==> src/rtl/vga_rx_pkg.sv <==
// Shared types and constants for the VGA sync receiver.
// Counters are 10 bits wide and saturate rather than wrap.
package vga_rx_pkg;

  localparam int unsigned COORD_W     = 10;
  localparam int unsigned H_TOTAL_DEF = 800;
  localparam int unsigned V_TOTAL_DEF = 525;

  typedef logic [COORD_W-1:0] coord_t;

  localparam coord_t CNT_MAX = '1;

  typedef enum logic [1:0] {
    SEARCH  = 2'd0,
    MEASURE = 2'd1,
    LOCKED  = 2'd2
  } rx_state_e;

  function automatic coord_t sat_inc(input coord_t v);
    return (v == CNT_MAX) ? v : v + coord_t'(1);
  endfunction

endpackage

==> src/rtl/vga_sync_edge.sv <==
// Samples the incoming sync stream on each pixel strobe and reports edges
// between successive samples, qualified for the clk that follows the sample.
module vga_sync_edge
  import vga_rx_pkg::*;
(
  input  logic clk,
  input  logic reset,
  input  logic pclk_en,
  input  logic h_sync,
  input  logic v_sync,
  input  logic de_in,
  output logic samp_vld,
  output logic h_fall,
  output logic v_fall,
  output logic de_rise,
  output logic de_fall,
  output logic de_cur,
  output logic de_prev
);

  logic h_cur_q, h_cur_d, h_prev_q, h_prev_d;
  logic v_cur_q, v_cur_d, v_prev_q, v_prev_d;
  logic de_cur_q, de_cur_d, de_prev_q, de_prev_d;
  logic samp_vld_q, samp_vld_d;

  always_comb begin
    h_cur_d    = h_cur_q;
    h_prev_d   = h_prev_q;
    v_cur_d    = v_cur_q;
    v_prev_d   = v_prev_q;
    de_cur_d   = de_cur_q;
    de_prev_d  = de_prev_q;
    samp_vld_d = pclk_en;
    if (pclk_en) begin
      h_cur_d   = h_sync;
      h_prev_d  = h_cur_q;
      v_cur_d   = v_sync;
      v_prev_d  = v_cur_q;
      de_cur_d  = de_in;
      de_prev_d = de_cur_q;
    end
  end

  // Syncs idle high so the first sample after reset cannot fake a fall.
  always_ff @(posedge clk or negedge reset) begin
    if (!reset) begin
      h_cur_q    <= 1'b1;
      h_prev_q   <= 1'b1;
      v_cur_q    <= 1'b1;
      v_prev_q   <= 1'b1;
      de_cur_q   <= 1'b0;
      de_prev_q  <= 1'b0;
      samp_vld_q <= 1'b0;
    end else begin
      h_cur_q    <= h_cur_d;
      h_prev_q   <= h_prev_d;
      v_cur_q    <= v_cur_d;
      v_prev_q   <= v_prev_d;
      de_cur_q   <= de_cur_d;
      de_prev_q  <= de_prev_d;
      samp_vld_q <= samp_vld_d;
    end
  end

  assign samp_vld = samp_vld_q;
  assign h_fall   = samp_vld_q &  h_prev_q  & ~h_cur_q;
  assign v_fall   = samp_vld_q &  v_prev_q  & ~v_cur_q;
  assign de_rise  = samp_vld_q & ~de_prev_q &  de_cur_q;
  assign de_fall  = samp_vld_q &  de_prev_q & ~de_cur_q;
  assign de_cur   = de_cur_q;
  assign de_prev  = de_prev_q;

endmodule

==> src/rtl/vga_sync_receiver.sv <==
// Recovers pixel coordinates from an h_sync/v_sync/DE stream, measures line
// and frame totals, and tracks lock against the expected geometry.
module vga_sync_receiver
  import vga_rx_pkg::*;
#(
  parameter int unsigned H_TOTAL     = H_TOTAL_DEF,
  parameter int unsigned V_TOTAL     = V_TOTAL_DEF,
  parameter int unsigned LOCK_FRAMES = 2
) (
  input  logic               clk,
  input  logic               reset,
  input  logic               pclk_en,
  input  logic               h_sync,
  input  logic               v_sync,
  input  logic               DE,
  output logic [COORD_W-1:0] x_pixel,
  output logic [COORD_W-1:0] y_pixel,
  output logic               pix_valid,
  output logic               line_start,
  output logic               frame_start,
  output logic [COORD_W-1:0] h_total,
  output logic [COORD_W-1:0] v_total,
  output logic               locked,
  output logic               sync_err
);

  localparam coord_t     H_EXP  = coord_t'(H_TOTAL);
  localparam coord_t     V_EXP  = coord_t'(V_TOTAL);
  localparam logic [2:0] LOCK_N = 3'(LOCK_FRAMES);

  logic samp_vld, h_fall, v_fall, de_rise, de_fall, de_cur, de_prev;

  vga_sync_edge u_edge (
    .clk      (clk),
    .reset    (reset),
    .pclk_en  (pclk_en),
    .h_sync   (h_sync),
    .v_sync   (v_sync),
    .de_in    (DE),
    .samp_vld (samp_vld),
    .h_fall   (h_fall),
    .v_fall   (v_fall),
    .de_rise  (de_rise),
    .de_fall  (de_fall),
    .de_cur   (de_cur),
    .de_prev  (de_prev)
  );

  coord_t     x_q, x_d, y_q, y_d;
  coord_t     per_q, per_d, ln_q, ln_d;
  coord_t     h_total_q, h_total_d, v_total_q, v_total_d;
  logic       pix_valid_q, pix_valid_d;
  logic       line_start_q, line_start_d;
  logic       frame_start_q, frame_start_d;
  logic       sync_err_q, sync_err_d;
  logic       h_seen_q, h_seen_d;
  logic       line_bad_q, line_bad_d;
  logic [2:0] good_q, good_d;
  rx_state_e  state_q, state_d;

  logic bad_line, sat_evt, frame_ok;

  always_comb begin
    x_d           = x_q;
    y_d           = y_q;
    per_d         = per_q;
    ln_d          = ln_q;
    h_total_d     = h_total_q;
    v_total_d     = v_total_q;
    pix_valid_d   = 1'b0;
    line_start_d  = 1'b0;
    frame_start_d = 1'b0;
    sync_err_d    = 1'b0;
    h_seen_d      = h_seen_q;
    line_bad_d    = line_bad_q;
    good_d        = good_q;
    state_d       = state_q;
    bad_line      = 1'b0;
    sat_evt       = 1'b0;
    frame_ok      = 1'b0;

    if (samp_vld) begin
      if (de_cur) begin
        pix_valid_d = 1'b1;
        x_d         = de_prev ? sat_inc(x_q) : '0;
      end
      line_start_d  = de_rise;
      frame_start_d = v_fall;

      if (v_fall) begin
        y_d = '0;
      end else if (de_fall) begin
        y_d = sat_inc(y_q);
      end

      // Period of the line just ended; only trusted once a real fall was seen.
      if (h_fall) begin
        per_d    = coord_t'(1);
        h_seen_d = 1'b1;
        if (h_seen_q) begin
          h_total_d = per_q;
          bad_line  = (per_q != H_EXP);
        end
      end else begin
        per_d   = sat_inc(per_q);
        sat_evt = h_seen_q && (per_q == CNT_MAX - coord_t'(1));
      end

      if (h_fall) begin
        ln_d = sat_inc(ln_q);
      end
      // A line starting on the frame's own v_sync fall belongs to the next frame.
      if (v_fall) begin
        v_total_d = ln_q;
        ln_d      = h_fall ? coord_t'(1) : '0;
      end

      frame_ok = (ln_q == V_EXP) && !line_bad_q && !bad_line && !sat_evt;

      case (state_q)
        SEARCH: begin
          if (v_fall) begin
            state_d    = MEASURE;
            good_d     = '0;
            line_bad_d = 1'b0;
          end
        end
        MEASURE: begin
          if (bad_line || sat_evt) begin
            line_bad_d = 1'b1;
          end
          if (v_fall) begin
            line_bad_d = 1'b0;
            if (frame_ok) begin
              good_d = good_q + 3'd1;
              if (good_q + 3'd1 >= LOCK_N) begin
                state_d = LOCKED;
              end
            end else begin
              good_d = '0;
            end
          end
        end
        LOCKED: begin
          if (bad_line || sat_evt || (v_fall && ln_q != V_EXP)) begin
            sync_err_d = 1'b1;
            state_d    = SEARCH;
            h_seen_d   = 1'b0;
          end
        end
        default: begin
          state_d = SEARCH;
        end
      endcase
    end
  end

  always_ff @(posedge clk or negedge reset) begin
    if (!reset) begin
      x_q           <= '0;
      y_q           <= '0;
      per_q         <= '0;
      ln_q          <= '0;
      h_total_q     <= '0;
      v_total_q     <= '0;
      pix_valid_q   <= 1'b0;
      line_start_q  <= 1'b0;
      frame_start_q <= 1'b0;
      sync_err_q    <= 1'b0;
      h_seen_q      <= 1'b0;
      line_bad_q    <= 1'b0;
      good_q        <= '0;
      state_q       <= SEARCH;
    end else begin
      x_q           <= x_d;
      y_q           <= y_d;
      per_q         <= per_d;
      ln_q          <= ln_d;
      h_total_q     <= h_total_d;
      v_total_q     <= v_total_d;
      pix_valid_q   <= pix_valid_d;
      line_start_q  <= line_start_d;
      frame_start_q <= frame_start_d;
      sync_err_q    <= sync_err_d;
      h_seen_q      <= h_seen_d;
      line_bad_q    <= line_bad_d;
      good_q        <= good_d;
      state_q       <= state_d;
    end
  end

  assign x_pixel     = x_q;
  assign y_pixel     = y_q;
  assign pix_valid   = pix_valid_q;
  assign line_start  = line_start_q;
  assign frame_start = frame_start_q;
  assign h_total     = h_total_q;
  assign v_total     = v_total_q;
  assign locked      = (state_q == LOCKED);
  assign sync_err    = sync_err_q;

endmodule

==> config.mk <==
export PLATFORM = asap7
export DESIGN_NAME = vga_sync_receiver
export DESIGN_NICKNAME = d
export VERILOG_FILES = /design/src/rtl/vga_rx_pkg.sv /design/src/rtl/vga_sync_edge.sv /design/src/rtl/vga_sync_receiver.sv
export SDC_FILE = /design/constraint.sdc
export NUM_CORES = 1
export LEC_CHECK = 0
export BUFFER_PORTS_ARGS = -buffer_cell BUFx2_ASAP7_75t_R
export CORE_ASPECT_RATIO = 0.8
export CORE_MARGIN = 1.2
export CORE_UTILIZATION = 30
export CORNER = BC
export DETAILED_ROUTE_END_ITERATION = 12
export GPL_TIMING_DRIVEN = 0
export PLACE_DENSITY = 0.58
export SLEW_MARGIN = 20
export SYNTH_ARGS = -nofsm -noshare
export SYNTH_HDL_FRONTEND = slang
export SYNTH_SLANG_ARGS = --single-unit
==> constraint.sdc <==
# times in ps, capacitances in fF
create_clock -name clk -period 250 [get_ports clk]
set_clock_uncertainty 5 [all_clocks]
set_input_delay 12.5 -clock clk [delete_from_list [all_inputs] [get_ports clk]]
set_output_delay 12.5 -clock clk [all_outputs]
set_load 5 [all_outputs]
==> impl_metrics.yaml, run 1 <==
worst_setup_path:
  crit_arrival_ps: 266
  endpoint_kind: "register"
  cp_slowest_cell: "DFFASRHQNx1"
  worstPathCellList: "OR4x1 -> OR5x1 -> OA33x2 -> OR4x2 -> AOI22x1"
  crit_buf_inv: 0
  required_ps: 279
  crit_type: "register to register"
  crit_family: "simple AND/OR/NAND/NOR gates"
  r2r_setup_slack_ps: 13
  cpPeakStageDelay_ps: 53
  cp_max_fo: 8
  cp-start-kind: "register"
pwr:
  ir_drop_uv: 7110
  p_leak_nw: 34.4
  p_per_area_nw_per_um2: 17500
outcome:
  status: "finished, final reports clean"
detailed_routing:
  drtIter0Drc: 68
  antenna_left: 0
  drt-total-wl_mm: 1.18
  wl_per_cell_um: 1.77
  drcViolationCount: 0
  via_per_inst: 6.30
  drtPass1Iterations: 3
  via_count: 4195
finish:
  syn2layout_area_growth_pct: 23.4
  fin_nets: 577
  layout_common_cells: "82 x BUFx2, 78 x DFFASRHQNx1, 78 x TIEHIx1"
  post_route_cells_drive_above_1_share_pct: 32.3
  mostFrequentLayoutCell: "BUFx2"
  diodes: 0
  final_cells: 666
  stdcell_area_um2: 72.2
logic_synthesis:
  synthCells: 410
  seq_area_frac_synth_pct: 50.5
  ys_ff_latch: 78
  ys.flop_type: "DFFASRHQNx1"
  ys_types: 31
  async_flop_share_pct: 100
  ys.warnings.count: 1
  netlist_area_um2: 58.5
  synth.avg_cell_area_um2: 0.143
clock_tree:
  cts.path.max_buffers: 2
  insertion_delay_ps: 48
  cts_max_level: 3
  cts_inserted_buffers: 9
  cts-root-buf: "BUFx4"
  post_cts_resized: 0
  clock_sinks: 78
  cts_tree: "done"
  clk_pin_slew_worst_paths_ps: 18
floorplan:
  start_util_pct: 31.0
  ios: 51
  coreArea_um2: 189
  fp.dieW_um: 18.0
  rows: 45
  die-area_um2: 268
  die_h_um: 14.9
placed_design:
  place_ws_ps: 10.3
  dpl.hpwl_um: 873
  dp.cells: 629
  gp_congestion: 0.517
  numPortBuffers: 50
  placed_cell_area_um2: 68.8
timing:
  rsz0062_at_grt: "false"
  finalMaxSlewViolations: 0
  final_hold_viol_count: 0
  slew_headroom_pct: 81.5
  worstMarginPinSlew_ps: 59.2
  fin_setup_tns_ps: 0
  post-route-period-util_pct: 94.6
  setup_violations: 0
  min_period_ps: 237
  setup_slack_ps: 13.4
  max_freq_ghz: 4.23
global_route:
  grt_util_all_layers_pct: 5.51
  grt_pass1_wl_mm: 1.93
  grt_pass1_vias: 3936
  grt-ovfl-total: 0
  grt_max_degree: 35
flow_run:
  cap_violations: 0
min_path:
  min_path_type: "input port to register"
## layout make-up
cell class                 instances  area [um2]
inverter                          76        3.32
tap                               90        2.62
tie                               78        3.41
clock buffer                      14        1.65
fill                             965         117
buffer                            15        1.12
clock inverter                     2       0.160
sequential                        78        29.6
multi-input combinational        240        24.5
timing repair buffer              73        5.88
## per-stage QoR
stage	utilization (%)	hold WS (ps)	power, mW
CTS	38.0	4.69	1.27
finish	38.2	5.44	1.26
global route	38.2	4.36	1.31
floorplan	-	-18.3	0.833
global placement	36.1	12.9	0.934
detailed placement	36.4	13.2	0.941
## synthesized netlist by cell type, types with 2 or more instances
cell | instances | area [um2]
BUFx3 | 2 | 0.175
XNOR2x2 | 8 | 1.28
AOI21x1 | 12 | 1.40
AO21x1 | 19 | 1.66
OAI21x1 | 11 | 1.28
NAND2x1 | 30 | 2.62
OR3x1 | 14 | 1.22
AND2x2 | 18 | 1.57
NOR2x1 | 16 | 1.40
AOI221x1 | 3 | 0.612
AND5x1 | 4 | 0.467
OR4x1 | 17 | 1.74
OA21x2 | 36 | 3.67
BUFx2 | 13 | 0.948
OA211x2 | 8 | 0.933
AND4x1 | 7 | 0.714
OR5x1 | 7 | 0.816
OR2x2 | 7 | 0.612
DFFASRHQNx1 | 78 | 29.6
AND3x1 | 14 | 1.22
INVx1 | 76 | 3.32
## per-layer routing
| layer | track usage [%] | vias to the layer above | wire [um] |
|---|---|---|---|
| M5 | 1.49 | 0 | 28 |
| M3 | 10.7 | 152 | 572 |
| M2 | 12.8 | 2389 | 505 |
| M4 | 1.96 | 40 | 71 |
| M1 | - | 1614 | - |
| M6 | 0 | 0 | 0 |
| M7 | 0 | - | 0 |
## kinds of logic (layout without fill, tap and decap cells)
group	Yosys count	after routing	share of synthesized area [%]
buffers and inverters	91	180	7.60
AOI/OAI and AO/OA	94	94	17.5
other	1	78	0.0747
and+or+nand+nor	137	137	21.8
xor gates and xnor gates	9	9	2.47
DFF	78	78	50.5
## timing repair
item                                    4_1_cts  5_1_grt
setup buffers                                 0        4
endpoints found under the hold margin        61        0
endpoints found under the setup margin        0        1
hold buffers                                 17        0
## worst reg2reg max path, stage by stage (launching register included)
cell	delay, ps
DFFASRHQNx1	53
OR4x1	35
OR5x1	43
OA33x2	39
OR4x2	36
AOI22x1	11
## sequential cells by signal, indices dropped and copies added, names as in the netlist, 2 cells and up
register,flops
h_total,10
ln_q,10
per_q,10
v_total,10
x_pixel,10
y_pixel,10
good_q,3
state_q,2
## worst paths after layout
check | start | endpoint | depth (start not counted)
worst max-delay path | per_q[5] | line_bad_q | 5
worst min-delay path | h_sync | u_edge.h_cur_q | 5
worst max register to register | per_q[5] | line_bad_q | 5
worst min register to register | x_pixel[4] | x_pixel[4] | 1
max in group asynchronous | reset | u_edge.h_prev_q | 5
min in group asynchronous | reset | h_total[3] | 5
## power by group
part           internal (mW)  switching (mW)
Sequential             0.447          0.0657
Clock                  0.163           0.163
Combinational          0.179           0.244
No activity file was read; power rests on OpenSTA's default activity.
==> inputs of run 2 (changes only) <==
ABC_AREA = 1   (was not set)
CELL_PAD_IN_SITES_DETAIL_PLACEMENT = 0   (was not set)
CELL_PAD_IN_SITES_GLOBAL_PLACEMENT = 1   (was not set)
CORE_ASPECT_RATIO = 2   (was 0.8)
PLACE_DENSITY = 0.67   (was 0.58)
==> run 2 against run 1 <==
Net effect: synthesized cell count grew 24%; sequential share of layout area shrank 5.4 points; critical path depth grew 2; setup slack lost 1.1 ps; sequential power shrank 11%; global-route usage grew 0.056 points; wire length grew 13%; die area grew 14%; final area grew 15%; total power is essentially flat; combinational power grew 13%; largest power group is now combinational logic.
==> impl_metrics.yaml, run 2 <==
outcome:
  status: "finished, final reports clean"
worst_setup_path:
  cp_max_fo: 10
  worstPathCellList: "NOR2x1 -> AND3x1 -> AND2x2 -> AOI21x1 -> BUFx2 -> AO21x1 -> NOR2x1"
  crit_family: "simple AND/OR/NAND/NOR gates"
  crit_buf_inv: 1
  required_ps: 279
  cp-start-kind: "register"
  endpoint_kind: "register"
  crit_type: "register to register"
  crit_arrival_ps: 267
  cpPeakStageDelay_ps: 59
  cp_slowest_cell: "DFFASRHQNx1"
  path_common_cell: "NOR2x1"
detailed_routing:
  drtIter0Drc: 95
  antenna_left: 0
  via_count: 4523
  via_per_inst: 5.47
  m2_length_um: 475
  drcViolationCount: 0
  drt-total-wl_mm: 1.34
  m4_length_um: 58
  wl_per_cell_um: 1.62
  m3_length_um: 771
  drtPass1Iterations: 2
placed_design:
  place_ws_ps: -3.60
  numPortBuffers: 50
  gp_congestion: 0.513
  dpl.hpwl_mm: 1.04
  placed_cell_area_um2: 79.7
timing:
  rsz0062_at_grt: "false"
  post-route-period-util_pct: 95.1
  slew_headroom_pct: 79.5
  setup_violations: 0
  setup_slack_ps: 12.3
  min_period_ps: 238
  holdWs_ps: 5.83
  max_freq_ghz: 4.21
  fin_setup_tns_ps: 0
  worstMarginPinSlew_ps: 65.6
  final_hold_viol_count: 0
  finalMaxSlewViolations: 0
finish:
  multiInputGateArea_um2: 31.9
  syn2layout_area_growth_pct: 23.6
  regArea_um2: 29.6
  mostFrequentLayoutCell: "INVx1"
  stdcell_area_um2: 83.1
  diodes: 0
  fillerInstances: 1127
  fin_nets: 676
  post_route_cells_drive_above_1_share_pct: 22.7
  layout_common_cells: "91 x INVx1, 84 x BUFx2, 78 x DFFASRHQNx1, 78 x TIEHIx1, 77 x NOR2x1"
logic_synthesis:
  synth_top_area_cell: "DFFASRHQNx1"
  yosys-top-cells-count: "91 x INVx1, 78 x DFFASRHQNx1, 77 x NOR2x1"
  ys.flop_type: "DFFASRHQNx1"
  ys_ff_latch: 78
  ys.warnings.count: 1
  netlist_area_um2: 67.3
  synth_top_area_share_pct: 44.0
  synth.avg_cell_area_um2: 0.133
  synthCells: 507
  ys_types: 26
  async_flop_share_pct: 100
  yosysMostFrequentCell: "INVx1"
  seq_area_frac_synth_pct: 44.0
  synth.area.top_cells: "DFFASRHQNx1 44%, NOR2x1 10%, NAND2x1 8.6%"
flow_run:
  cap_violations: 0
clock_tree:
  cts_tree: "done"
  clock_sinks: 78
  cts_max_level: 3
  cts_inserted_buffers: 9
  cts-root-buf: "BUFx4"
  clk_pin_slew_worst_paths_ps: 19
  post_cts_resized: 0
  insertion_delay_ps: 48
  cts.path.max_buffers: 2
floorplan:
  die_h_um: 23.6
  rows: 77
  ios: 51
  die-area_um2: 306
  coreArea_um2: 219
  fp.dieW_um: 13.0
  start_util_pct: 30.7
global_route:
  grt_pass1_vias: 4540
  grt_max_degree: 28
  grt_pass1_wl_mm: 2.21
  grt-ovfl-total: 0
  grt_util_all_layers_pct: 5.57
pwr:
  p_leak_nw: 39.5
  p_per_area_nw_per_um2: 15200
  ir_drop_uv: 4980
min_path:
  min_path_type: "input port to async pin"
[run 2: cell types whose count changed after synthesis, sizes merged, moves of 14 or more]
cell	change
AO21	+21
AOI21	+15
INV	+18
NAND2	+40
NOR2	+65
OA21	-30
OR3	-14
OR4	-15
[run 2: where the power goes]
| group | internal [mW] | switching, mW | total [mW] |
|---|---|---|---|
| clock | 0.168 | 0.157 | 0.324 |
| sequential | 0.406 | 0.0515 | 0.458 |
| combinational | 0.174 | 0.307 | 0.480 |
[run 2: timing repair]
item                                    in CTS  in global routing
hold buffers                                17                  0
hold endpoints to repair                    41                  0
pin swaps                                    0                  1
setup buffers                                2                  3
cloned                                       0                  0
endpoints found under the setup margin       1                  3
[run 2: cells by family (layout without fill, tap and decap cells)]
group,after synthesis,count (layout),share of synthesized area [%]
AO/OA/AOI/OAI,101,101,15.8
AND/OR/NAND/NOR,199,199,28.4
XOR/XNOR,14,14,3.34
flip-flops,78,78,44.0
buffers and inverters,114,203,8.50
other,1,78,0.0650
[run 2: worst paths after layout]
path | start | endpoint | slack, ps | cells after the start
max | ln_q[1] | ln_q[4] | 12 | 7
min | reset | x_pixel[3] | 6 | 5
max reg2reg | ln_q[1] | ln_q[4] | 12 | 7
min reg2reg | ln_q[2] | ln_q[2] | 33 | 1
max in group asynchronous | reset | u_edge.h_prev_q | 152 | 7
min in group clk | h_sync | u_edge.h_cur_q | 7 | 5
[run 2: layout make-up]
cell class                 instances  share of cell area, %
tap                              154                   5.40
tie                               78                   4.11
inverter                          94                   5.04
timing repair buffer              75                   7.56
multi-input combinational        314                   38.4
sequential                        78                   35.6
buffer                            20                   1.84
clock buffer                      14                   2.05
[run 2: metrics by stage]
step / cells / total power, mW / utilization [%]
after CTS: 824 / 1.27 / 37.8
after detailed placement: 791 / 0.942 / 36.4
final: 827 / 1.26 / 38.0
after global placement: 788 / 0.932 / 36.0
after floorplan: 584 / 0.843 / -
after global routing: 827 / 1.31 / 38.0
[run 2: routing by layer]
| layer | GRT usage [%] | vias to the layer above | share of wire, % |
|---|---|---|---|
| M1 | - | 1803 | - |
| M2 | 10.5 | 2567 | 36 |
| M3 | 13.1 | 124 | 58 |
| M4 | 1.37 | 29 | 4.3 |
| M5 | 1.72 | 0 | 2.4 |
| M6 | 0 | 0 | 0 |
| M7 | 0 | - | 0 |
[run 2: tightest hold or removal path, delay by kind of cell]
| kind | cells | cell delay [ps] |
|---|---|---|
| buffers and inverters | 5 | 69 |
==> inputs of run 3 (changes only) <==
REMOVE_ABC_BUFFERS = 1   (was not set)
==> run 3 against run 2 <==
Net effect: die area unchanged; clock-buffer cell count unchanged; setup slack improved by 4.3 ps; final area down 0.32%; register-to-register slack improved by 4 ps; sequential cell count stayed put; critical path depth grew 1; fmax rose by 1.8%; combinational power fell by 6.5%; critical path type unchanged; largest cell class unchanged.
==> impl_metrics.yaml, run 3 (synthesis results as in run 2) <==
floorplan:
  die_h_um: 23.6
  start_util_pct: 30.7
  coreArea_um2: 219
  ios: 51
  rows: 77
  fp.dieW_um: 13.0
  die-area_um2: 306
clock_tree:
  insertion_delay_ps: 48
  cts.path.max_buffers: 2
  cts_tree: "done"
  clk_pin_slew_worst_paths_ps: 19
  cts-root-buf: "BUFx4"
  cts_inserted_buffers: 9
  clock_sinks: 78
  cts_max_level: 3
timing:
  max_freq_ghz: 4.28
  holdWs_ps: 3.99
  rsz0062_at_grt: "false"
  post-route-period-util_pct: 93.4
  slew_headroom_pct: 66.6
  setup_slack_ps: 16.5
  min_period_ps: 233
  setup_violations: 0
  finalMaxSlewViolations: 0
  worstMarginPinSlew_ps: 107
  final_hold_viol_count: 0
placed_design:
  numPortBuffers: 50
  gp_congestion: 0.528
  dpl.hpwl_um: 962
  dp.cells: 770
  place_ws_ps: -45.8
detailed_routing:
  antenna_left: 0
  drcViolationCount: 0
  drt-total-wl_mm: 1.30
  via_per_inst: 5.46
  via_count: 4467
  drtPass1Iterations: 3
  wl_per_cell_um: 1.59
  drtIter0Drc: 112
pwr:
  p_per_area_nw_per_um2: 15300
  ir_drop_uv: 4720
  p_leak_nw: 39.3
global_route:
  grt_util_all_layers_pct: 5.44
  grt_pass1_wl_mm: 2.15
  grt_max_degree: 44
  grt-ovfl-total: 0
  grt_pass1_vias: 4477
worst_setup_path:
  required_ps: 280
  cp_max_fo: 15
  crit_arrival_ps: 263
  cp-start-kind: "register"
  crit_type: "register to register"
  endpoint_kind: "register"
finish:
  mostFrequentLayoutCell: "INVx1"
  layout_common_cells: "91 x INVx1, 78 x DFFASRHQNx1, 78 x TIEHIx1"
  syn2layout_area_growth_pct: 23.2
  diodes: 0
  post_route_cells_drive_above_1_share_pct: 22.1
  fin_nets: 665
  final_cells: 818
flow_run:
  cap_violations: 0
min_path:
  min_path_type: "input port to async pin"
outcome:
  status: "finished, final reports clean"
==> run 3: cell count changes in the layout (fill, tap and decap cells not counted), moves of 2 or more <==
cell	delta
BUFx6f	+3
BUFx2	-17
BUFx12	-2
INVx3	+2
BUFx3	+3
BUFx8	+3
==> run 3: metal layers <==
metal / up-vias / GRT usage [%] / wire, um
M6: 0 / 0 / 0
M1: 1782 / - / -
M4: 34 / 1.23 / 61
M7: - / 0 / 0
M3: 118 / 12.4 / 747
M2: 2533 / 10.5 / 460
M5: 0 / 1.99 / 34
==> run 3: cell type report <==
class | instances | area, um2
Clock inverter | 2 | 0.160
Timing Repair Buffer | 84 | 7.09
Sequential cell | 78 | 29.6
Multi-Input combinational cell | 314 | 32.2
Tie cell | 78 | 3.41
Clock buffer | 14 | 1.69
Inverter | 94 | 4.20
Fill cell | 1139 | 136
Tap cell | 154 | 4.49
==> run 3: critical path, stage by stage (launching register included) <==
cell	delay, ps
DFFASRHQNx1	66
NOR2x1	21
NAND2x1	12
INVx1	12
AND4x1	30
NOR2x2	28
NAND3x1	23
NAND2x1	10
NOR2x1	8
==> run 3: where the power goes <==
group	switching [mW]	internal, mW	leakage (nW)
combinational	0.281	0.168	29.7
sequential	0.0775	0.406	8.18
clock	0.168	0.167	1.45
==> run 3: repair_timing <==
item,4_1_cts,5_1_grt
resized for setup,4,0
pin swaps,2,2
setup buffers,4,12
hold buffers,16,0
endpoints found under the hold margin,35,0
setup endpoints to repair,21,20
==> run 3: through the flow <==
step / total power [mW] / cell area (um2) / utilization (%) / TNS [ps]
after detailed placement: 0.925 / 77.9 / 35.6 / -339
after global routing: 1.32 / 82.8 / 37.8 / 0
after floorplan: 0.828 / 69.1 / - / -526
final: 1.27 / 82.8 / 37.8 / 0
after CTS: 1.27 / 81.6 / 37.3 / -1.74
after global placement: 0.919 / 77.2 / 35.3 / -1929
==> run 3: worst paths after layout <==
path,from,end,slack (ps),depth (start not counted)
hold / removal,reset,h_total[3],4,5
setup / recovery,per_q[3],per_q[8],17,8
max in group asynchronous,reset,u_edge.h_cur_q,188,5
min in group clk,h_sync,u_edge.h_cur_q,7,5
hold reg to reg,ln_q[2],ln_q[2],33,1
setup reg to reg,per_q[3],per_q[8],17,8
